Note: the PDK is modified. The flow below ran on IHP SG13G2 with a modified .lib file, in which the cells' delays, pin capacitances and power were randomly rescaled. The results are therefore not those of the original IHP SG13G2. The other PDK files (.lef, .gds, wire RC) are unchanged.

`src/rtl/sync_fifo_param_if.sv`:
```
// -----------------------------------------------------------------------------
// sync_fifo_param_if
// Purpose : groups the write/read handshake, status and error signals of
//           sync_fifo_param into one bundle.
// Signals : WrEnable/WrData      - write request and data (master -> fifo)
//           RdEnable             - read request / FWFT pop (master -> fifo)
//           ClearErr             - clear sticky error flags (master -> fifo)
//           RdData/RdValid       - read data and its qualifier (fifo -> master)
//           Full/Empty           - occupancy status (fifo -> master)
//           AlmostFull/AlmostEmpty - threshold status (fifo -> master)
//           Count                - words stored, clog2(DEPTH)+1 bits
//           Overflow/Underflow   - sticky error flags (fifo -> master)
// Modports: master (user side), slave (fifo side).
// -----------------------------------------------------------------------------
interface sync_fifo_param_if #(
  parameter int WIDTH = 10,
  parameter int DEPTH = 32
);
  localparam int CW = $clog2(DEPTH) + 1;

  logic             WrEnable;
  logic [WIDTH-1:0] WrData;
  logic             RdEnable;
  logic             ClearErr;
  logic [WIDTH-1:0] RdData;
  logic             RdValid;
  logic             Full;
  logic             Empty;
  logic             AlmostFull;
  logic             AlmostEmpty;
  logic [CW-1:0]    Count;
  logic             Overflow;
  logic             Underflow;

  modport master (
    output WrEnable, WrData, RdEnable, ClearErr,
    input  RdData, RdValid, Full, Empty, AlmostFull, AlmostEmpty,
           Count, Overflow, Underflow
  );

  modport slave (
    input  WrEnable, WrData, RdEnable, ClearErr,
    output RdData, RdValid, Full, Empty, AlmostFull, AlmostEmpty,
           Count, Overflow, Underflow
  );
endinterface

```
`src/rtl/sync_fifo_param.sv`:
```
// -----------------------------------------------------------------------------
// sync_fifo_param
// Purpose : single-clock FIFO with registered status flags, almost-full /
//           almost-empty thresholds, sticky overflow/underflow flags and a
//           choice of standard (registered) or first-word-fall-through read.
// Ports   : clk   - clock, all state changes on the rising edge
//           Reset - synchronous, active-high; overrides every operation
//           bus   - sync_fifo_param_if.slave (handshake, data, flags, Count)
// Params  : WIDTH, DEPTH (power of 2, >= 4), AFULL_TH, AEMPTY_TH, FWFT.
// -----------------------------------------------------------------------------
module sync_fifo_param #(
  parameter int WIDTH     = 10,
  parameter int DEPTH     = 32,
  parameter int AFULL_TH  = 28,
  parameter int AEMPTY_TH = 4,
  parameter int FWFT      = 0
) (
  input  logic                clk,
  input  logic                Reset,
  sync_fifo_param_if.slave    bus
);
  localparam int AW = $clog2(DEPTH);
  localparam int CW = AW + 1;
  localparam logic [CW-1:0] DEPTH_C  = CW'(DEPTH);
  localparam logic [CW-1:0] AFULL_C  = CW'(AFULL_TH);
  localparam logic [CW-1:0] AEMPTY_C = CW'(AEMPTY_TH);

  logic [WIDTH-1:0] mem [DEPTH];

  logic [AW-1:0]    wr_ptr_q, wr_ptr_d;
  logic [AW-1:0]    rd_ptr_q, rd_ptr_d;
  logic [CW-1:0]    count_q, count_d;
  logic             full_q, full_d;
  logic             empty_q, empty_d;
  logic             afull_q, afull_d;
  logic             aempty_q, aempty_d;
  logic             ovf_q, ovf_d;
  logic             udf_q, udf_d;
  logic [WIDTH-1:0] rd_data_q, rd_data_d;
  logic             rd_valid_q, rd_valid_d;

  logic             wr_acc;
  logic             rd_acc;
  logic [WIDTH-1:0] head_word;

  // Head of queue; FWFT mode shows it directly, standard mode captures it.
  assign head_word = mem[rd_ptr_q];

  always_comb begin
    // Acceptance uses only the registered flags, so a full FIFO still takes
    // a read and an empty FIFO still takes a write in the same cycle.
    wr_acc = bus.WrEnable & ~full_q;
    rd_acc = bus.RdEnable & ~empty_q;

    wr_ptr_d = wr_ptr_q;
    rd_ptr_d = rd_ptr_q;
    if (wr_acc) wr_ptr_d = wr_ptr_q + AW'(1);
    if (rd_acc) rd_ptr_d = rd_ptr_q + AW'(1);

    count_d  = count_q + CW'(wr_acc) - CW'(rd_acc);
    full_d   = (count_d == DEPTH_C);
    empty_d  = (count_d == '0);
    afull_d  = (count_d >= AFULL_C);
    aempty_d = (count_d <= AEMPTY_C);

    // Set wins over clear when both happen in the same cycle.
    ovf_d = (bus.WrEnable & full_q)  | (ovf_q & ~bus.ClearErr);
    udf_d = (bus.RdEnable & empty_q) | (udf_q & ~bus.ClearErr);

    rd_valid_d = rd_acc;
    rd_data_d  = rd_acc ? head_word : rd_data_q;
  end

  always_ff @(posedge clk) begin
    if (Reset) begin
      wr_ptr_q   <= '0;
      rd_ptr_q   <= '0;
      count_q    <= '0;
      full_q     <= 1'b0;
      empty_q    <= 1'b1;
      afull_q    <= 1'b0;
      aempty_q   <= 1'b1;
      ovf_q      <= 1'b0;
      udf_q      <= 1'b0;
      rd_data_q  <= '0;
      rd_valid_q <= 1'b0;
    end else begin
      wr_ptr_q   <= wr_ptr_d;
      rd_ptr_q   <= rd_ptr_d;
      count_q    <= count_d;
      full_q     <= full_d;
      empty_q    <= empty_d;
      afull_q    <= afull_d;
      aempty_q   <= aempty_d;
      ovf_q      <= ovf_d;
      udf_q      <= udf_d;
      rd_data_q  <= rd_data_d;
      rd_valid_q <= rd_valid_d;
    end
  end

  // Storage is never cleared; stale words stay hidden because the pointers
  // and Count restart from zero after reset.
  always_ff @(posedge clk) begin
    if (wr_acc && !Reset) mem[wr_ptr_q] <= bus.WrData;
  end

  // In FWFT mode an empty FIFO presents zero so no stale word leaks out.
  assign bus.RdData      = (FWFT != 0) ? (empty_q ? '0 : head_word) : rd_data_q;
  assign bus.RdValid     = (FWFT != 0) ? ~empty_q : rd_valid_q;
  assign bus.Full        = full_q;
  assign bus.Empty       = empty_q;
  assign bus.AlmostFull  = afull_q;
  assign bus.AlmostEmpty = aempty_q;
  assign bus.Count       = count_q;
  assign bus.Overflow    = ovf_q;
  assign bus.Underflow   = udf_q;
endmodule

```
`src/flat_wrapper.sv`:
```
// flat-port wrapper written by rule: the top's interface ports become plain ports
module sync_fifo_param_flat 
#(
  parameter int WIDTH     = 10,
  parameter int DEPTH     = 32,
  parameter int AFULL_TH  = 28,
  parameter int AEMPTY_TH = 4,
  parameter int FWFT      = 0
)
  (clk, Reset, bus_WrEnable, bus_WrData, bus_RdEnable, bus_ClearErr, bus_RdData, bus_RdValid, bus_Full, bus_Empty, bus_AlmostFull, bus_AlmostEmpty, bus_Count, bus_Overflow, bus_Underflow);
  sync_fifo_param_if #(.WIDTH(WIDTH), .DEPTH(DEPTH)) bus_i ();
  input  logic clk;
  input  logic Reset;
  input wire logic [$bits(bus_i.WrEnable)-1:0] bus_WrEnable;
  input wire logic [$bits(bus_i.WrData)-1:0] bus_WrData;
  input wire logic [$bits(bus_i.RdEnable)-1:0] bus_RdEnable;
  input wire logic [$bits(bus_i.ClearErr)-1:0] bus_ClearErr;
  output wire logic [$bits(bus_i.RdData)-1:0] bus_RdData;
  output wire logic [$bits(bus_i.RdValid)-1:0] bus_RdValid;
  output wire logic [$bits(bus_i.Full)-1:0] bus_Full;
  output wire logic [$bits(bus_i.Empty)-1:0] bus_Empty;
  output wire logic [$bits(bus_i.AlmostFull)-1:0] bus_AlmostFull;
  output wire logic [$bits(bus_i.AlmostEmpty)-1:0] bus_AlmostEmpty;
  output wire logic [$bits(bus_i.Count)-1:0] bus_Count;
  output wire logic [$bits(bus_i.Overflow)-1:0] bus_Overflow;
  output wire logic [$bits(bus_i.Underflow)-1:0] bus_Underflow;
  assign bus_i.WrEnable = bus_WrEnable;
  assign bus_i.WrData = bus_WrData;
  assign bus_i.RdEnable = bus_RdEnable;
  assign bus_i.ClearErr = bus_ClearErr;
  assign bus_RdData = bus_i.RdData;
  assign bus_RdValid = bus_i.RdValid;
  assign bus_Full = bus_i.Full;
  assign bus_Empty = bus_i.Empty;
  assign bus_AlmostFull = bus_i.AlmostFull;
  assign bus_AlmostEmpty = bus_i.AlmostEmpty;
  assign bus_Count = bus_i.Count;
  assign bus_Overflow = bus_i.Overflow;
  assign bus_Underflow = bus_i.Underflow;
  sync_fifo_param #(.WIDTH(WIDTH), .DEPTH(DEPTH), .AFULL_TH(AFULL_TH), .AEMPTY_TH(AEMPTY_TH), .FWFT(FWFT)) u_core (.clk(clk), .Reset(Reset), .bus(bus_i));
endmodule
```
`config.mk`:
```
export PLATFORM = ihp-sg13g2
export DESIGN_NAME = sync_fifo_param_flat
export DESIGN_NICKNAME = d
export VERILOG_FILES = /design/src/rtl/sync_fifo_param_if.sv /design/src/rtl/sync_fifo_param.sv /design/src/flat_wrapper.sv
export SDC_FILE = /design/constraint.sdc
export NUM_CORES = 1
export LEC_CHECK = 0
export CORE_AREA = 20 20 340 343
export DETAILED_ROUTE_END_ITERATION = 16
export DIE_AREA = 0 0 360 363
export DONT_BUFFER_PORTS = 1
export HOLD_SLACK_MARGIN = 0.03
export LIB_FILES = /design/modified/sg13g2_stdcell_typ_1p20V_25C.lib
export PLACE_DENSITY = 0.55
export SETUP_SLACK_MARGIN = 0.5
export SLEW_MARGIN = 10
export SYNTH_ARGS = -nofsm -noshare
export SYNTH_HDL_FRONTEND = slang
export SYNTH_SLANG_ARGS = --single-unit
```
`constraint.sdc`:
```
create_clock -name clk -period 2.4 [get_ports clk]
set_input_delay 0.36 -clock clk [delete_from_list [all_inputs] [get_ports clk]]
set_output_delay 0.36 -clock clk [all_outputs]
set_load 0.005 [all_outputs]
```
`ihp-sg13g2_excerpts/config.mk`:
```
# Excerpt of ihp-sg13g2/config.mk
# The design's config.mk overrides what is set with ?=.
export DONT_USE_CELLS += \
sg13g2_lgcp_1 \
sg13g2_sighold \
sg13g2_slgcp_1 \
sg13g2_dfrbp_2
export IO_PLACER_V ?= Metal2
export IO_PLACER_H ?= Metal3
export MIN_ROUTING_LAYER    ?= Metal2
export MAX_ROUTING_LAYER    ?= Metal5
```
`ihp-sg13g2_excerpts/tech.lef`:
```
# Excerpt of ihp-sg13g2/lef/sg13g2_tech.lef
LAYER Metal1
  TYPE ROUTING ;
  DIRECTION HORIZONTAL ;
  PITCH 0.42 ;
  WIDTH 0.16 ;
END Metal1
LAYER Metal2
  TYPE ROUTING ;
  DIRECTION VERTICAL ;
  PITCH 0.48 ;
  WIDTH 0.20 ;
END Metal2
LAYER Metal3
  TYPE ROUTING ;
  DIRECTION HORIZONTAL ;
  PITCH 0.42 ;
  WIDTH 0.20 ;
END Metal3
LAYER Metal4
  TYPE ROUTING ;
  DIRECTION VERTICAL ;
  PITCH 0.48 ;
  WIDTH 0.20 ;
END Metal4
LAYER Metal5
  TYPE ROUTING ;
  DIRECTION HORIZONTAL ;
  PITCH 0.42 ;
  WIDTH 0.20 ;
END Metal5
# Excerpt of ihp-sg13g2/lef/sg13g2_stdcell.lef
SITE CoreSite
  CLASS CORE ;
  SIZE 0.48 BY 3.78 ;
END CoreSite
```
`ihp-sg13g2_excerpts/setRC.tcl`:
```
# Excerpt of ihp-sg13g2/setRC.tcl
# Resistance in kohm and capacitance in pF, per um of wire. Final timing uses extracted values instead.
set_layer_rc -layer Metal2 -resistance 2.53519E-03 -capacitance 1.69121E-04
set_layer_rc -layer Metal3 -resistance 1.54329E-03 -capacitance 1.82832E-04
set_layer_rc -layer Metal4 -resistance 6.31424E-04 -capacitance 1.66454E-04
set_layer_rc -layer Metal5 -resistance 6.84051E-04 -capacitance 8.57431E-05
set_wire_rc -signal -resistance 2.07259E-03 -capacitance 1.73072E-04
set_wire_rc -clock -resistance 2.48603E-03 -capacitance 1.44812E-04
```
`ihp-sg13g2_excerpts/modified/cells.lib`:
```
/* modified .lib: these are not the original PDK's values */
/* Excerpt of the modified library that the flow read. Cells: for some kinds of gate, the type with
   the most total area after synthesis of the first run. It also covers part of the worst setup path
   after layout of the first run. Delay tables are given for some arcs of that path, cut to the rows
   and columns near its slews and loads. Of an arc's conditions, only those that set its delay on
   the path are kept. The other tables are samples, cut to their first index points. Other cells,
   attributes and tables are omitted. */
/* /design/modified/sg13g2_stdcell_typ_1p20V_25C.lib (modified) */
library (sg13g2_stdcell_typ_1p20V_25C) {
  delay_model : table_lookup;
  capacitive_load_unit (1,pf);
  leakage_power_unit : "1pW";
  time_unit : "1ns";
  voltage_unit : "1V";
  nom_voltage : 1.2;
  power_lut_template (POWER_7x7ds1) {
    variable_1 : input_transition_time;
    variable_2 : total_output_net_capacitance;
  }
  lu_table_template (TIMING_DELAY_7x7ds1) {
    variable_1 : input_net_transition;
    variable_2 : total_output_net_capacitance;
  }
  power_lut_template (passive_POWER_7x1ds1) {
    variable_1 : input_transition_time;
  }
  cell (sg13g2_a21oi_1) {
    area : 9.072;
    cell_leakage_power : 314.812;
    pin (Y) {
      direction : "output";
      function : "!((A1*A2)+B1)";
      timing () {
        related_pin : "A1";
        timing_sense : negative_unate;
        timing_type : combinational;
        cell_fall (TIMING_DELAY_7x7ds1) {
          index_1 ("0.0186, 0.0966");
          index_2 ("0.001, 0.0234");
          values ( \
            "0.0580462, 0.197387", \
            "0.10089, 0.259142" \
          );
        }
      }
    }
    pin (A1) {
      direction : "input";
      capacitance : 0.0036167;
    }
    pin (A2) {
      direction : "input";
      capacitance : 0.00365939;
    }
    pin (B1) {
      direction : "input";
      capacitance : 0.00345395;
    }
  }
  cell (sg13g2_a221oi_1) {
    area : 14.5152;
    pin (Y) {
      direction : "output";
      function : "!((A1*A2)+(B1*B2)+C1)";
      timing () {
        related_pin : "B1";
        timing_sense : negative_unate;
        timing_type : combinational;
        when : "(A1 * !A2 * B2 * !C1)";
        cell_rise (TIMING_DELAY_7x7ds1) {
          index_1 ("0.0186, 0.0966");
          index_2 ("0.001, 0.0234, 0.039");
          values ( \
            "0.14029, 0.435461, 0.637667", \
            "0.179494, 0.479147, 0.68223" \
          );
        }
      }
    }
    pin (A1) {
      direction : "input";
      capacitance : 0.00355986;
    }
    pin (A2) {
      direction : "input";
      capacitance : 0.00360296;
    }
    pin (B1) {
      direction : "input";
      capacitance : 0.00350944;
    }
    pin (B2) {
      direction : "input";
      capacitance : 0.00362471;
    }
    pin (C1) {
      direction : "input";
      capacitance : 0.00342708;
    }
  }
  cell (sg13g2_and2_1) {
    area : 9.072;
    cell_leakage_power : 253.202;
    pin (X) {
      direction : "output";
      function : "(A*B)";
      timing () {
        related_pin : "A";
        timing_sense : positive_unate;
        timing_type : combinational;
        cell_rise (TIMING_DELAY_7x7ds1) {
          index_1 ("0.0186, 0.0966, 0.174");
          index_2 ("0.001, 0.0234");
          values ( \
            "0.0914905, 0.186413", \
            "0.135912, 0.232178", \
            "0.165063, 0.262469" \
          );
        }
      }
    }
    pin (A) {
      direction : "input";
      capacitance : 0.00256799;
    }
    pin (B) {
      direction : "input";
      capacitance : 0.00256148;
    }
  }
  cell (sg13g2_buf_16) {
    area : 45.36;
    pin (X) {
      direction : "output";
      function : "A";
      timing () {
        related_pin : "A";
        timing_sense : positive_unate;
        timing_type : combinational;
        cell_rise (TIMING_DELAY_7x7ds1) {
          index_1 ("0.0186, 0.0966, 0.174");
          index_2 ("0.001, 0.3744");
          values ( \
            "0.0861932, 0.200111", \
            "0.144159, 0.259915", \
            "0.18176, 0.30062" \
          );
        }
      }
    }
    pin (A) {
      direction : "input";
      capacitance : 0.0206304;
    }
  }
  cell (sg13g2_buf_4) {
    area : 14.5152;
    cell_leakage_power : 877.12;
    pin (X) {
      direction : "output";
      function : "A";
      internal_power () {
        related_pin : "A";
        rise_power (POWER_7x7ds1) {
          index_1 ("0.0186, 0.0966, 0.174");
          index_2 ("0.001, 0.0936, 0.156");
          values ( \
            "0.0281634, 0.0309439, 0.0311653", \
            "0.0277508, 0.02969, 0.0301691", \
            "0.0281842, 0.0292934, 0.0295914" \
          );
        }
      }
    }
    pin (A) {
      direction : "input";
      capacitance : 0.0044796;
    }
  }
  cell (sg13g2_buf_8) {
    area : 23.5872;
    pin (X) {
      direction : "output";
      function : "A";
      timing () {
        related_pin : "A";
        timing_sense : positive_unate;
        timing_type : combinational;
        cell_rise (TIMING_DELAY_7x7ds1) {
          index_1 ("0.0186, 0.0966, 0.174, 0.3294");
          index_2 ("0.001, 0.1872, 0.312");
          values ( \
            "0.0860404, 0.198215, 0.26577", \
            "0.144265, 0.25825, 0.325576", \
            "0.182145, 0.299154, 0.366335", \
            "0.23692, 0.360802, 0.427439" \
          );
        }
      }
    }
    pin (A) {
      direction : "input";
      capacitance : 0.0103646;
    }
  }
  cell (sg13g2_dfrbpq_1) {
    area : 48.9888;
    cell_leakage_power : 1143.56;
    pin (Q) {
      direction : "output";
      function : "IQ";
    }
    pin (CLK) {
      direction : "input";
      capacitance : 0.00304665;
      internal_power () {
        rise_power (passive_POWER_7x1ds1) {
          index_1 ("0.0186, 0.0966, 0.174");
          values ( \
            "0.0134771, 0.0130058, 0.013038" \
          );
        }
      }
    }
    pin (D) {
      direction : "input";
      capacitance : 0.00156158;
    }
    pin (RESET_B) {
      direction : "input";
      capacitance : 0.00559533;
    }
    ff (IQ,IQN) {
      clear : "RESET_B'";
      clocked_on : "CLK";
      next_state : "D";
    }
  }
  cell (sg13g2_dfrbpq_2) {
    area : 50.8032;
    pin (Q) {
      direction : "output";
      function : "IQ";
      timing () {
        related_pin : "CLK";
        timing_sense : non_unate;
        timing_type : rising_edge;
        cell_rise (TIMING_DELAY_7x7ds1) {
          index_1 ("0.0186, 0.0966");
          index_2 ("0.001, 0.0468");
          values ( \
            "0.239495, 0.34212", \
            "0.29319, 0.395803" \
          );
        }
      }
    }
    pin (CLK) {
      direction : "input";
      capacitance : 0.00305697;
    }
    pin (D) {
      direction : "input";
      capacitance : 0.00156561;
    }
    pin (RESET_B) {
      direction : "input";
      capacitance : 0.00564379;
    }
    ff (IQ,IQN) {
      clear : "RESET_B'";
      clocked_on : "CLK";
      next_state : "D";
    }
  }
  cell (sg13g2_inv_1) {
    area : 5.4432;
    cell_leakage_power : 176.409;
    pin (Y) {
      direction : "output";
      function : "!(A)";
      timing () {
        related_pin : "A";
        timing_sense : negative_unate;
        timing_type : combinational;
        cell_rise (TIMING_DELAY_7x7ds1) {
          index_1 ("0.0186, 0.0966");
          index_2 ("0.001, 0.0234, 0.039");
          values ( \
            "0.0193308, 0.0798031, 0.120449", \
            "0.0374434, 0.119736, 0.162001" \
          );
        }
      }
    }
    pin (A) {
      direction : "input";
      capacitance : 0.00375636;
    }
  }
  cell (sg13g2_mux2_1) {
    area : 18.144;
    cell_leakage_power : 335.021;
    pin (X) {
      direction : "output";
      function : "(!S*A0)+(S*A1)";
      internal_power () {
        related_pin : "S";
        rise_power (POWER_7x7ds1) {
          index_1 ("0.0186, 0.0966, 0.174");
          index_2 ("0.001, 0.0234, 0.039");
          values ( \
            "0.0100752, 0.0104977, 0.0105282", \
            "0.00997383, 0.0103749, 0.0104397", \
            "0.0099392, 0.0102617, 0.01033" \
          );
        }
      }
    }
    pin (A0) {
      direction : "input";
      capacitance : 0.00369813;
    }
    pin (A1) {
      direction : "input";
      capacitance : 0.00383653;
    }
    pin (S) {
      direction : "input";
      capacitance : 0.00671691;
    }
  }
  cell (sg13g2_mux4_1) {
    area : 38.1024;
    pin (X) {
      direction : "output";
      function : "(A0*(!S0*!S1))+(A1*(S0*!S1))+(A2*(!S0*S1))+(A3*(S0*S1))";
      timing () {
        related_pin : "S0";
        timing_sense : negative_unate;
        timing_type : combinational;
        when : "(A2 * !A3 * S1)";
        cell_fall (TIMING_DELAY_7x7ds1) {
          index_1 ("0.0186, 0.0966, 0.174");
          index_2 ("0.001, 0.0234");
          values ( \
            "0.298098, 0.421942", \
            "0.358675, 0.482303", \
            "0.397318, 0.520812" \
          );
        }
      }
    }
    pin (A0) {
      direction : "input";
      capacitance : 0.00370059;
    }
    pin (A1) {
      direction : "input";
      capacitance : 0.00367045;
    }
    pin (A2) {
      direction : "input";
      capacitance : 0.0036988;
    }
    pin (A3) {
      direction : "input";
      capacitance : 0.00378094;
    }
    pin (S0) {
      direction : "input";
      capacitance : 0.0109709;
    }
    pin (S1) {
      direction : "input";
      capacitance : 0.00667401;
    }
  }
  cell (sg13g2_nand2_1) {
    area : 7.2576;
    cell_leakage_power : 179.553;
    pin (Y) {
      direction : "output";
      function : "!(A*B)";
    }
    pin (A) {
      direction : "input";
      capacitance : 0.00253962;
    }
    pin (B) {
      direction : "input";
      capacitance : 0.00262075;
    }
  }
  cell (sg13g2_nand2b_1) {
    area : 9.072;
    pin (Y) {
      direction : "output";
      function : "!(!A_N*B)";
      timing () {
        related_pin : "A_N";
        timing_sense : positive_unate;
        timing_type : combinational;
        cell_rise (TIMING_DELAY_7x7ds1) {
          index_1 ("0.174, 0.3294");
          index_2 ("0.001, 0.0234");
          values ( \
            "0.117123, 0.190435", \
            "0.149724, 0.225501" \
          );
        }
      }
    }
    pin (A_N) {
      direction : "input";
      capacitance : 0.00197312;
    }
    pin (B) {
      direction : "input";
      capacitance : 0.00266233;
    }
  }
  cell (sg13g2_nor2_1) {
    area : 7.2576;
    cell_leakage_power : 163.359;
    pin (Y) {
      direction : "output";
      function : "!(A+B)";
      timing () {
        related_pin : "A";
        timing_sense : negative_unate;
        timing_type : combinational;
        cell_rise (TIMING_DELAY_7x7ds1) {
          index_1 ("0.0186, 0.0966");
          index_2 ("0.001, 0.0234, 0.039");
          values ( \
            "0.0390115, 0.160813, 0.244307", \
            "0.0610179, 0.189757, 0.273533" \
          );
        }
      }
    }
    pin (A) {
      direction : "input";
      capacitance : 0.00337515;
    }
    pin (B) {
      direction : "input";
      capacitance : 0.00324016;
    }
  }
  cell (sg13g2_o21ai_1) {
    area : 9.072;
    cell_leakage_power : 320.399;
    pin (Y) {
      direction : "output";
      function : "!((A1+A2)*B1)";
      timing () {
        related_pin : "A1";
        timing_sense : negative_unate;
        timing_type : combinational;
        cell_rise (TIMING_DELAY_7x7ds1) {
          index_1 ("0.0186, 0.0966");
          index_2 ("0.001, 0.0234");
          values ( \
            "0.103604, 0.346622", \
            "0.14779, 0.39685" \
          );
        }
      }
    }
    pin (A1) {
      direction : "input";
      capacitance : 0.00448416;
    }
    pin (A2) {
      direction : "input";
      capacitance : 0.004443;
    }
    pin (B1) {
      direction : "input";
      capacitance : 0.00426881;
    }
  }
  cell (sg13g2_or4_1) {
    area : 14.5152;
    cell_leakage_power : 359.916;
    pin (X) {
      direction : "output";
      function : "(A+B+C+D)";
      timing () {
        related_pin : "A";
        timing_sense : positive_unate;
        timing_type : combinational;
        cell_rise (TIMING_DELAY_7x7ds1) {
          index_1 ("0.0186, 0.0966");
          index_2 ("0.001, 0.0234");
          values ( \
            "0.083762, 0.170117", \
            "0.137181, 0.223346" \
          );
        }
      }
    }
    pin (A) {
      direction : "input";
      capacitance : 0.00292427;
    }
    pin (B) {
      direction : "input";
      capacitance : 0.00282178;
    }
    pin (C) {
      direction : "input";
      capacitance : 0.00278476;
    }
    pin (D) {
      direction : "input";
      capacitance : 0.00269199;
    }
  }
  cell (sg13g2_tiehi) {
    area : 7.2576;
    cell_leakage_power : 151.553;
    pin (L_HI) {
      direction : "output";
      function : "1";
    }
  }
  cell (sg13g2_xnor2_1) {
    area : 14.5152;
    cell_leakage_power : 471.336;
    pin (Y) {
      direction : "output";
      function : "!(A^B)";
      timing () {
        related_pin : "A";
        timing_sense : non_unate;
        timing_type : combinational;
        cell_rise (TIMING_DELAY_7x7ds1) {
          index_1 ("0.0186, 0.0966");
          index_2 ("0.001, 0.0234, 0.039");
          values ( \
            "0.0565719, 0.193872, 0.287401", \
            "0.0852153, 0.227326, 0.321234" \
          );
        }
      }
    }
    pin (A) {
      direction : "input";
      capacitance : 0.00539692;
    }
    pin (B) {
      direction : "input";
      capacitance : 0.00488478;
    }
  }
}
```
(results with the modified .lib)
# [The excerpt's cells in the synthesized netlist of the first run]
[synth_cells_by_type] lib_cell="dfrbpq_1" n=353 total_area_um2=17293.0
[synth_cells_by_type] lib_cell="mux2_1" n=346 total_area_um2=6277.8
[synth_cells_by_type] lib_cell="mux4_1" n=81 total_area_um2=3086.3
[synth_cells_by_type] lib_cell="buf_4" n=30 total_area_um2=435.5
[synth_cells_by_type] lib_cell="nor2_1" n=56 total_area_um2=406.4
[synth_cells_by_type] lib_cell="buf_8" n=9 total_area_um2=212.3
[synth_cells_by_type] lib_cell="o21ai_1" n=22 total_area_um2=199.6
[synth_cells_by_type] lib_cell="nand2_1" n=23 total_area_um2=166.9
[synth_cells_by_type] lib_cell="xnor2_1" n=11 total_area_um2=159.7
[synth_cells_by_type] lib_cell="buf_16" n=3 total_area_um2=136.1
[synth_cells_by_type] lib_cell="nand2b_1" n=14 total_area_um2=127.0
[synth_cells_by_type] lib_cell="a21oi_1" n=11 total_area_um2=99.8
[synth_cells_by_type] lib_cell="a221oi_1" n=6 total_area_um2=87.1
[synth_cells_by_type] lib_cell="or4_1" n=4 total_area_um2=58.1
[synth_cells_by_type] lib_cell="inv_1" n=9 total_area_um2=49.0
[synth_cells_by_type] lib_cell="and2_1" n=4 total_area_um2=36.3
[synth_cells_by_type] lib_cell="tiehi" n=1 total_area_um2=7.3
[synth_cells_by_type] lib_cell="other types (18)" n=179 total_area_um2=1647.1
[synth_cells_by_type] lib_cell="total" n=1162 total_area_um2=30485.2

# [Slew, load and delay along the final worst setup path of the first run]
# With extracted wires. A load is pins plus wire; the timer also models wire resistance, so a delay can differ from the table's value at that load.
[layout_launch] path_type="reg2reg" launch_clk_at_ns=0.5050
[layout_path_arcs] lib_cell="dfrbpq_2" pins="CLK -> Q" edges="rise -> rise" wire_delay_in_ns=0.0000 input_slew_ns=0.0412 fanout=2 load_pF=0.0340 arc_delay_ns=0.3288 t_out_ns=0.8338
[layout_path_arcs] lib_cell="buf_8" pins="A -> X" edges="rise -> rise" wire_delay_in_ns=0.0003 input_slew_ns=0.1138 fanout=5 load_pF=0.0841 arc_delay_ns=0.2033 t_out_ns=1.0374
[layout_path_arcs] lib_cell="buf_16" pins="A -> X" edges="rise -> rise" wire_delay_in_ns=0.0012 input_slew_ns=0.0863 fanout=7 load_pF=0.0959 arc_delay_ns=0.1650 t_out_ns=1.2036
[layout_path_arcs] lib_cell="mux4_1" pins="S0 -> X" edges="rise -> fall" wire_delay_in_ns=0.0025 input_slew_ns=0.0599 fanout=1 load_pF=0.0131 arc_delay_ns=0.3970 t_out_ns=1.6031
[layout_path_arcs] lib_cell="mux2_1" pins="A1 -> X" edges="fall -> fall" wire_delay_in_ns=0.0003 input_slew_ns=0.1054 fanout=1 load_pF=0.0076 arc_delay_ns=0.2351 t_out_ns=1.8384
[layout_path_arcs] lib_cell="a221oi_1" pins="B1 -> Y" edges="fall -> rise" wire_delay_in_ns=0.0001 input_slew_ns=0.0747 fanout=1 load_pF=0.0119 arc_delay_ns=0.3130 t_out_ns=2.1515
[layout_path_arcs] lib_cell="nand2b_1" pins="A_N -> Y" edges="rise -> rise" wire_delay_in_ns=0.0003 input_slew_ns=0.3181 fanout=1 load_pF=0.0054 arc_delay_ns=0.1621 t_out_ns=2.3139
[layout_path_arcs] lib_cell="a21oi_1" pins="A1 -> Y" edges="rise -> fall" wire_delay_in_ns=0.0000 input_slew_ns=0.0716 fanout=1 load_pF=0.0025 arc_delay_ns=0.0972 t_out_ns=2.4112
[layout_capture] arrival_ns=2.4112 required_ns=2.7163 setup_slack_ns=0.3051

(results with the modified .lib)
==> summary.txt, run 1 <==
Status
  – Status: finished with violations
  – Failing checks: max-fanout violations

CTS
  – Worst skew pair latency: 0.51 ns
  – Clk sinks: 353
  – Clk buf depth: 3
  – CTS tree: done
  – Root Buffer: buf_16
  – Clock transition at the registers of the reported paths: 0.04 ns
  – TritonCTS Buffers: 54
  – Number of levels in the clock H-tree: 3

Routing
  – Post-DRT Antenna Nets: 0
  – Routed len/inst: 35.6 um
  – Pre-antenna DRT Iters: 4
  – Iteration-0 DRC Markers: 265
  – WL final: 58.4 mm
  – Vias/cell: 5.91
  – Via count: 9673
  – Drt drc: 0

Synthesis
  – Post-Synthesis Cells: 1162
  – Area leader, netlist: dfrbpq_1
  – Unique masters post-synth: 35
  – Top-area cell type share of the netlist area: 56.7%
  – Dominant synthesized flop cell: dfrbpq_1
  – Ranking of synthesized cells by area: dfrbpq_1 (57%), mux2_1 (21%), mux4_1 (10%)
  – Most frequent cell after synthesis: dfrbpq_1
  – Number of synthesis warnings: 1
  – Number of synthesized register bits: 353
  – Mean Syn Cell Area: 26.2 um^2
  – Commonest cells in the netlist: dfrbpq_1 (353), mux2_1 (346), mux4_1 (81)
  – Cell Area, Synth: 30500 um^2
  – Seq/Total Area, Yosys: 56.7%

Pwr
  – Pwr Total: 19400 uW
  – Pleak: 11.0 uW
  – Power per cell area: 515 nW/um^2
  – IR drop worst, VDD: 0.0106 V

Cells and area
  – Diode count: 0
  – # nets final: 1650
  – Design Area, Final: 37500 um^2
  – Layout area overhead: 23.2%
  – Share of layout cells above drive strength 1: 12.8%
  – Fillers: 6051

Worst setup path
  – Worst-path fanout max: 7
  – Worst Reg2Reg Path Length in Cells: 7
  – Reg2reg setup slack: 0.31 ns
  – CP Launch Type: flop
  – Required time worst endpoint: 2.72 ns
  – Worst Path Arrival: 2.41 ns
  – Reg2reg start: u_core.rd_ptr_q[0]$_SDFFE_PP0P_
  – Crit path kind: reg2reg
  – Reg2Reg Capture Point: u_core.bus.RdData[8]$_SDFFE_PP0P_
  – Critical Path End Type: flop

Floorplan
  – Tap cells: 0
  – Die X: 360 um
  – Cell Rows: 84
  – Core Area: 102000 um^2
  – Die footprint: 131000 um^2
  – Initial core utilization: 30.0%
  – Top Ports: 38
  – Die Height: 363 um

GRT
  – Number of global-route vias before repair: 10709
  – Largest net degree at the start of global routing: 33
  – Initial antenna violation count: 0
  – Global route overflow: 0
  – First-pass GRT wire length: 85.2 mm
  – Total track usage: 5.75%

Timing
  – Tmin final: 2.09 ns
  – Pins Over Slew Limit: 0
  – Worst slew margin: 76.6%
  – Max frequency: 0.477 GHz
  – Final period utilization: 87.3%
  – Clk_skew: 0.0140 ns
  – Final Hold Vio Count: 0
  – RSZ-0062 raised after global routing: yes
  – Slew @ Worst Pin: 0.587 ns
  – Pins over their fanout limit: 2
  – TNS Setup: 0 ns
  – Worst hold slack: 0.0606 ns
  – Final setup vio count: 0

Worst hold path
  – Hold_sp: bus_WrData[9]
  – Hold Path Stages: 1
  – Hold WC Path Type: in2reg
  – Worst Hold Path EP: u_core.mem[4][9]$_DFFE_PP_

Placed design
  – GP Congestion: 0.495
  – PortBufs: 0
  – Cell Area, Placed: 32900 um^2
  – Post-DP HPWL: 40.2 mm

Run
  – Max Cap Violations: 0
worst max-delay path by stage:
stage	start	endpoint	slack, ns	cells past startpoint
after floorplan	u_core.rd_ptr_q[0]$_SDFFE_PP0P_	u_core.bus.RdData[2]$_SDFFE_PP0P_	0.56	7
after global placement	u_core.rd_ptr_q[0]$_SDFFE_PP0P_	u_core.bus.RdData[7]$_SDFFE_PP0P_	0.16	7
after detailed placement	u_core.rd_ptr_q[0]$_SDFFE_PP0P_	u_core.bus.RdData[5]$_SDFFE_PP0P_	0.13	7
after CTS	u_core.rd_ptr_q[0]$_SDFFE_PP0P_	u_core.bus.RdData[2]$_SDFFE_PP0P_	0.28	6
after global routing	u_core.rd_ptr_q[0]$_SDFFE_PP0P_	u_core.bus.RdData[8]$_SDFFE_PP0P_	0.20	7
final	u_core.rd_ptr_q[0]$_SDFFE_PP0P_	u_core.bus.RdData[8]$_SDFFE_PP0P_	0.31	7
power breakdown:
part / internal [uW] / switching [uW] / total, uW
clock network: 5490 / 1970 / 7470
logic: 1030 / 507 / 1540
registers: 10200 / 158 / 10300
total: 16700 / 2630 / 19400
flip-flops by register name (all words and copies together) (netlist names):
register and flops:
u_core.rd_ptr_q 5, u_core.wr_ptr_q 5, u_core.bus.Overflow 1, u_core.bus.Full 1, u_core.bus.AlmostFull 1, u_core.bus.AlmostEmpty 1, u_core.bus.RdData 10, u_core.bus.Empty 1
u_core.bus.Count 6, u_core.bus.Underflow 1, u_core.mem 320, u_core.bus.RdValid 1
cell usage in the layout, fill, tap and decap left out, types with 2 or more instances in the layout:
master,instances
nand2b_2,4
xnor2_1,11
a22oi_1,9
nand2b_1,10
a21oi_1,10
buf_8,55
dfrbpq_2,3
mux2_2,2
buf_2,24
buf_16,67
nor2b_1,9
nor2_2,14
tiehi,353
inv_1,8
and3_1,2
or2_1,3
buf_4,20
dlygate4sd3_1,35
dfrbpq_1,350
buf_1,47
mux2_1,344
a21o_1,4
xor2_1,4
nor3_2,3
nor4_1,2
nor3_1,24
nand4_1,7
nor4_2,6
nand2_2,5
o21ai_1,22
nand3_1,17
a221oi_1,6
and2_1,4
nor2b_2,4
or4_1,4
nand2_1,19
nor2_1,42
mux4_1,81
final cells by class:
type	instances	area, um^2	share of cell area (%)
multi-input cells	675	11900	31.6
repair buffers	189	3120	8.30
flip-flops and latches	353	17300	46.1
clock buffers	59	2640	7.03
tie cells	353	2560	6.82
inverters	9	50.8	0.135
logic make-up after synthesis:
family,share of synthesized area [%]
AOI/OAI and AO/OA,1.75
and+or+nand+nor,5.20
other,0.0238
DFF,56.7
xor gates and xnor gates,0.714
buffers and inverters,4.87
muxes,30.7
per-layer routing:
layer	track usage (%)	up-vias	wire, um	part of all wire, %
Metal5	0	-	6	0.010
Metal4	0.00324	2	255	0.44
Metal3	10.6	55	29100	50
Metal2	12.5	4423	29000	50
Metal1	-	5193	-	-
critical path, cell delays in order, from the launching register on:
cell,delay (ns)
dfrbpq_2,0.33
buf_8,0.20
buf_16,0.17
mux4_1,0.40
mux2_1,0.24
a221oi_1,0.31
nand2b_1,0.16
a21oi_1,0.10
per-stage QoR:
step,std cells,utilization (%),setup slack [ns]
global route,1638,37.0,0.202
floorplan,1514,-,0.558
CTS,1616,36.1,0.285
global placement,1508,32.4,0.159
finish,1638,37.0,0.305
detailed placement,1508,32.4,0.126
what timing repair did:
item | 4_1_cts | 5_1_grt
setup endpoints to repair | 252 | 251
setup buffers | 22 | 12
hold endpoints to repair | 49 | 36
hold buffers | 27 | 8
resized for setup | 84 | 94
pin swaps | 12 | 21
Power figures use the tool's default switching activity.
==> inputs of run 2 (changes only) <==
Settings changed: PLACE_DENSITY 0.55 to default, PLACE_DENSITY_LB_ADDON from default to 0.08.
(results with the modified .lib)
==> run 2 against run 1 <==
  * The flow now finishes without violations
  * Core utilization rose by 0.054 points
  * Clock power increased by 0.5%
  * Die area is the same
  * Hold slack worse by 0.0038 ns
  * Sequential power about the same
  * Global-route usage increased by 0.64 points
  * Wire length grew 11%
  * Via count is 0.57% higher
  * First-iteration DRC count up 6.4%
  * Power increased by 0.21%
  * Critical path type unchanged
  * Critical endpoint is now u_core.bus.RdData[2]$_SDFFE_PP0P_
  * Largest cell class unchanged
  * Largest power group unchanged
==> summary.txt, run 2 (synthesis gave the netlist of run 1 again) <==
Cells and area
  – # nets final: 1665
  – Diode count: 0
  – Largest Register: u_core.mem
  – Fin cells: 1653
  – Commonest non-fill, non-tap cell in the layout: tiehi
  – Fillers: 6154
  – Footprint of the multi-input gates: 11900 um^2
  – Max reg flops: 320
  – Most frequent cells in the layout: tiehi (353), dfrbpq_1 (346), mux2_1 (342), mux4_1 (81), buf_1 (76)
  – Layout area overhead: 23.3%
  – Share of layout cells above drive strength 1: 12.9%
  – Reg area: 17300 um^2

Placed design
  – PortBufs: 0
  – GP Congestion: 0.490
  – DP Cell Count: 1510
  – Post-DP HPWL: 44.2 mm

Worst setup path
  – CP Cell Sequence: buf_16 -> mux4_1 -> mux2_1 -> a221oi_1 -> buf_2 -> nand2b_1 -> a21oi_1
  – Critical Path End Type: flop
  – Crit-path slowest cell: mux4_1
  – Worst-path fanout max: 7
  – Required time worst endpoint: 2.72 ns
  – CP max stage delay: 0.42 ns
  – Worst Path Arrival: 2.39 ns
  – Crit path kind: reg2reg
  – CP Launch Type: flop

Timing
  – Final setup vio count: 0
  – Pins over their fanout limit: 0
  – Max frequency: 0.483 GHz
  – Clk_skew: 0.0142 ns
  – Final period utilization: 86.3%
  – Pins Over Slew Limit: 0
  – Worst slew margin: 79.1%
  – Tmin final: 2.07 ns
  – Slew @ Worst Pin: 0.523 ns
  – Final Hold Vio Count: 0
  – RSZ-0062 raised after global routing: yes
  – TNS Setup: 0 ns

Routing
  – Iteration-0 DRC Markers: 282
  – Via count: 9728
  – Vias/cell: 5.89
  – WL final: 65.0 mm
  – Post-DRT Antenna Nets: 0
  – Drt drc: 0
  – Routed len/inst: 39.3 um
  – Pre-antenna DRT Iters: 4

CTS
  – Clk sinks: 353
  – CTS tree: done
  – Number of levels in the clock H-tree: 3
  – Clk buf depth: 3
  – Clock transition at the registers of the reported paths: 0.05 ns
  – Root Buffer: buf_16
  – TritonCTS Buffers: 54
  – Worst skew pair latency: 0.51 ns

Worst hold path
  – Hold WC Path Type: in2reg

Floorplan
  – Die Height: 363 um
  – Tap cells: 0
  – Die footprint: 131000 um^2
  – Initial core utilization: 30.0%
  – Top Ports: 38
  – Die X: 360 um
  – Cell Rows: 84
  – Core Area: 102000 um^2

Pwr
  – IR drop worst, VDD: 0.00608 V
  – Pleak: 10.9 uW
  – Pwr Total: 19400 uW
  – Power per cell area: 516 nW/um^2

GRT
  – First-pass GRT wire length: 91.9 mm
  – Number of global-route vias before repair: 10866
  – Global route overflow: 0
  – Initial antenna violation count: 0
  – Total track usage: 6.38%
  – Largest net degree at the start of global routing: 33

Status
  – Status: finished, final reports clean

Run
  – Max Cap Violations: 0
[run 2: cell types whose count changed in the layout (fill, tap and decap cells not counted), moves of 5 or more]
cell	delta
buf_8	+5
buf_4	-12
dlygate4sd3_1	-11
buf_1	+29
[run 2: through the flow]
stage | hold slack [ns] | setup WS [ns] | utilization [%] | cell area (um^2)
finish | 0.0569 | 0.329 | 37.0 | 37600
global route | 0.0343 | 0.168 | 37.0 | 37600
CTS | 0.0307 | 0.292 | 36.4 | 36900
detailed placement | 0.450 | -0.00233 | 32.6 | 33100
global placement | 0.449 | -0.0125 | 32.6 | 33100
floorplan | 0.403 | 0.558 | - | 33000
[run 2: per-layer routing]
metal   part of all wire, %  vias up  wire, um  global-route usage (%)
Metal5                    0        -         0                       0
Metal4                 0.65        0       424                  0.0713
Metal3                   49       55     32100                    11.6
Metal2                   50     4451     32400                    14.1
Metal1                    -     5222         -                       -
[run 2: final timing paths]
check,from,endpoint,slack [ns],depth (start not counted)
min,bus_WrData[7],u_core.mem[30][7]$_DFFE_PP_,0.06,1
max,u_core.rd_ptr_q[0]$_SDFFE_PP0P_,u_core.bus.RdData[2]$_SDFFE_PP0P_,0.33,7
min reg2reg,u_core.bus.Overflow$_SDFF_PP0_,u_core.bus.Overflow$_SDFF_PP0_,0.49,2
max reg2reg,u_core.rd_ptr_q[0]$_SDFFE_PP0P_,u_core.bus.RdData[2]$_SDFFE_PP0P_,0.33,7
[run 2: report_power, final]
group          switching [uW]  internal [uW]  total (uW)
logic                     520           1010        1530
clock network            2010           5490        7510
registers                 163          10200       10400
total                    2690          16700       19400
[run 2: area by class of cell]
class,instances,area share (%)
clock buffer,59,7.02
inverter,9,0.130
multi-input combinational,675,31.6
sequential,353,46.0
tie,353,6.81
timing repair buffer,204,8.42
[run 2: worst max-delay path, delay by kind of cell, from the launching register on]
kind / cells / cell delay [ns]
buffers and inverters: 2 / 0.44
and+or+nand+nor: 1 / 0.09
muxes: 2 / 0.67
DFF: 1 / 0.38
AOI/OAI and AO/OA: 2 / 0.31
[run 2: timing repair]
action                                  CTS  global route
setup buffers                            23            23
resized for setup                        89            60
endpoints found under the setup margin  267           262
endpoints found under the hold margin    95             3
pin swaps                                17            13
hold buffers                             20             4
==> inputs of run 3 (changes only) <==
Settings changed: CTS_CLUSTER_DIAMETER from default to 30, SETUP_SLACK_MARGIN 0.5 to 0.1.
(results with the modified .lib)
==> run 3 against run 2 <==
  * The run now ends with max-fanout violations unresolved
  * Fmax shrank 7.2%
  * Wire length grew 1.5%
  * Final cell count grew 12%
  * Critical endpoint is now u_core.bus.RdData[1]$_SDFFE_PP0P_
==> summary.txt, run 3 (synthesis gave the netlist of run 1 again) <==
Status
  – Status: finished with violations
  – Failing checks: max-fanout violations

Worst setup path
  – Reg2reg setup slack: 0.17 ns
  – Reg2reg start: u_core.rd_ptr_q[0]$_SDFFE_PP0P_
  – Crit path kind: reg2reg
  – Required time worst endpoint: 2.92 ns
  – CP Launch Type: flop
  – Worst Reg2Reg Path Length in Cells: 7
  – Critical Path End Type: flop
  – Reg2Reg Capture Point: u_core.bus.RdData[1]$_SDFFE_PP0P_
  – Worst-path fanout max: 8
  – Worst Path Arrival: 2.75 ns

Timing
  – PnR worst setup slack: 0.168 ns
  – Final setup vio count: 0
  – Tmin final: 2.23 ns
  – Worst slew margin: 78.7%
  – Pins Over Slew Limit: 0
  – Max frequency: 0.448 GHz
  – Clk_skew: 0.0227 ns
  – Pins over their fanout limit: 1
  – Final Hold Vio Count: 0
  – RSZ-0062 raised after global routing: yes
  – Slew @ Worst Pin: 0.533 ns
  – Final period utilization: 93.0%
  – Worst hold slack: 0.296 ns

Cells and area
  – Diode count: 0
  – Footprint of the multi-input gates: 11700 um^2
  – Reg area: 17300 um^2
  – Largest Register: u_core.mem
  – Share of layout cells above drive strength 1: 18.2%
  – Max reg flops: 320
  – # nets final: 1786
  – Final core utilization: 42.3%
  – Fillers: 5895
  – Commonest non-fill, non-tap cell in the layout: tiehi
  – Most frequent cells in the layout: tiehi (353), dfrbpq_1 (352), mux2_1 (346), buf_16 (182), buf_1 (105)
  – Layout area overhead: 40.8%

Pwr
  – Comb pwr share: 4.3%
  – Power per cell area: 784 nW/um^2
  – IR drop worst, VDD: 0.00667 V
  – Switch Pwr: 4630 uW
  – Net switching fraction of the power: 13.7%
  – Pwr Total: 33600 uW
  – Internal: 29000 uW
  – Sequential share of power: 30.8%
  – Clock power frac: 64.9%
  – Pleak: 10.3 uW

Floorplan
  – Die footprint: 131000 um^2
  – Top Ports: 38
  – Cell Rows: 84
  – Die X: 360 um
  – Initial core utilization: 30.0%
  – Die Height: 363 um
  – Tap cells: 0
  – Core Area: 102000 um^2

Worst hold path
  – Hold_sp: bus_RdEnable
  – Worst Hold Path EP: u_core.bus.AlmostEmpty$_SDFF_PP1_
  – Hold WC Path Type: in2reg
  – Hold Path Stages: 4

Placed design
  – PortBufs: 0
  – Pre-CTS setup slack: -0.00233 ns
  – GP Congestion: 0.490
  – Post-DP HPWL: 44.2 mm

Routing
  – Pre-antenna DRT Iters: 4
  – Routed len/inst: 35.6 um
  – Post-DRT Antenna Nets: 0
  – WL final: 65.9 mm
  – Vias/cell: 5.55
  – Iteration-0 DRC Markers: 332
  – Drt drc: 0
  – Via count: 10273

GRT
  – Global route overflow: 0
  – First-pass GRT wire length: 93.3 mm
  – Initial antenna violation count: 1
  – Total track usage: 6.47%
  – Number of global-route vias before repair: 11446
  – Largest net degree at the start of global routing: 33

CTS
  – Worst skew pair latency: 0.70 ns
  – Clk sinks: 353
  – Clk buf depth: 4
  – Number of levels in the clock H-tree: 5
  – CTS tree: done
  – Root Buffer: buf_16
  – Clock transition at the registers of the reported paths: 0.03 ns
  – TritonCTS Buffers: 179

Run
  – Max Cap Violations: 0
[run 3: cell types whose count changed in the layout (fill, tap and decap cells not counted), moves of 6 or more]
cell	previous run	this run
buf_16	68	182
buf_2	27	72
buf_1	76	105
inv_2	0	27
buf_8	60	36
nor2_1	46	56
nor2_2	10	0
nand2_1	15	23
nand2_2	9	1
dfrbpq_1	346	352
dfrbpq_2	7	1
[run 3: worst max-delay path by stage]
| stage | from | endpoint | slack, ns | cells after the start |
|---|---|---|---|---|
| 3_3_place_gp | u_core.rd_ptr_q[0]$_SDFFE_PP0P_ | u_core.bus.RdData[5]$_SDFFE_PP0P_ | -0.01 | 7 |
| 4_1_cts | u_core.bus.Empty$_SDFF_PP1_ | u_core.rd_ptr_q[0]$_SDFFE_PP0P_ | 0.14 | 6 |
| 5_1_grt | u_core.rd_ptr_q[0]$_SDFFE_PP0P_ | u_core.bus.RdData[1]$_SDFFE_PP0P_ | 0.06 | 7 |
| 2_1_floorplan | u_core.rd_ptr_q[0]$_SDFFE_PP0P_ | u_core.bus.RdData[2]$_SDFFE_PP0P_ | 0.56 | 7 |
| 3_5_place_dp | u_core.rd_ptr_q[0]$_SDFFE_PP0P_ | u_core.bus.RdData[5]$_SDFFE_PP0P_ | -0.002 | 7 |
| 6_report | u_core.rd_ptr_q[0]$_SDFFE_PP0P_ | u_core.bus.RdData[1]$_SDFFE_PP0P_ | 0.17 | 7 |
[run 3: repair_timing]
| action | CTS | global route |
|---|---|---|
| setup buffers | 0 | 1 |
| hold buffers | 25 | 0 |
| setup endpoints to repair | 4 | 9 |
| gates cloned | 0 | 0 |
| resized for setup | 4 | 11 |
| pin swaps | 1 | 4 |
| endpoints found under the hold margin | 348 | 0 |
[run 3: worst max-delay path, stage by stage, from the launching register on]
cell	delay, ns
dfrbpq_2	0.35
buf_8	0.24
buf_8	0.23
buf_8	0.20
mux4_1	0.41
mux4_1	0.43
nor3_1	0.13
nor3_1	0.05
[run 3: layout make-up]
class	instances	area share [%]
Clock buffer	233	20.3
Clock inverter	27	0.457
Inverter	9	0.114
Multi-Input combinational cell	675	27.3
Sequential cell	353	40.3
Tie cell	353	5.97
Timing Repair Buffer	200	5.61
[run 3: layer usage]
metal | up-vias | track usage (%) | routed length (um)
Metal5 | - | 0 | 0
Metal4 | 0 | 0 | 292
Metal3 | 53 | 11.8 | 32300
Metal2 | 4621 | 14.3 | 33400
Metal1 | 5599 | - | -
[run 3: through the flow]
step,std cells,TNS [ns],instance area [um^2]
2_1_floorplan,1514,0,33000
5_1_grt,1850,0,42900
3_5_place_dp,1510,-0.00233,33100
6_report,1850,0,42900
3_3_place_gp,1510,-0.0125,33100
4_1_cts,1795,0,42500
[run 3: power by group through the flow]
stage | combinational (uW) | clock (uW) | sequential, uW
floorplan | 1160 | 0 | 10400
global placement | 1270 | 0 | 10500
detailed placement | 1270 | 0 | 10500
CTS | 1400 | 22000 | 10400
global route | 1540 | 22300 | 10400
finish | 1440 | 21800 | 10400
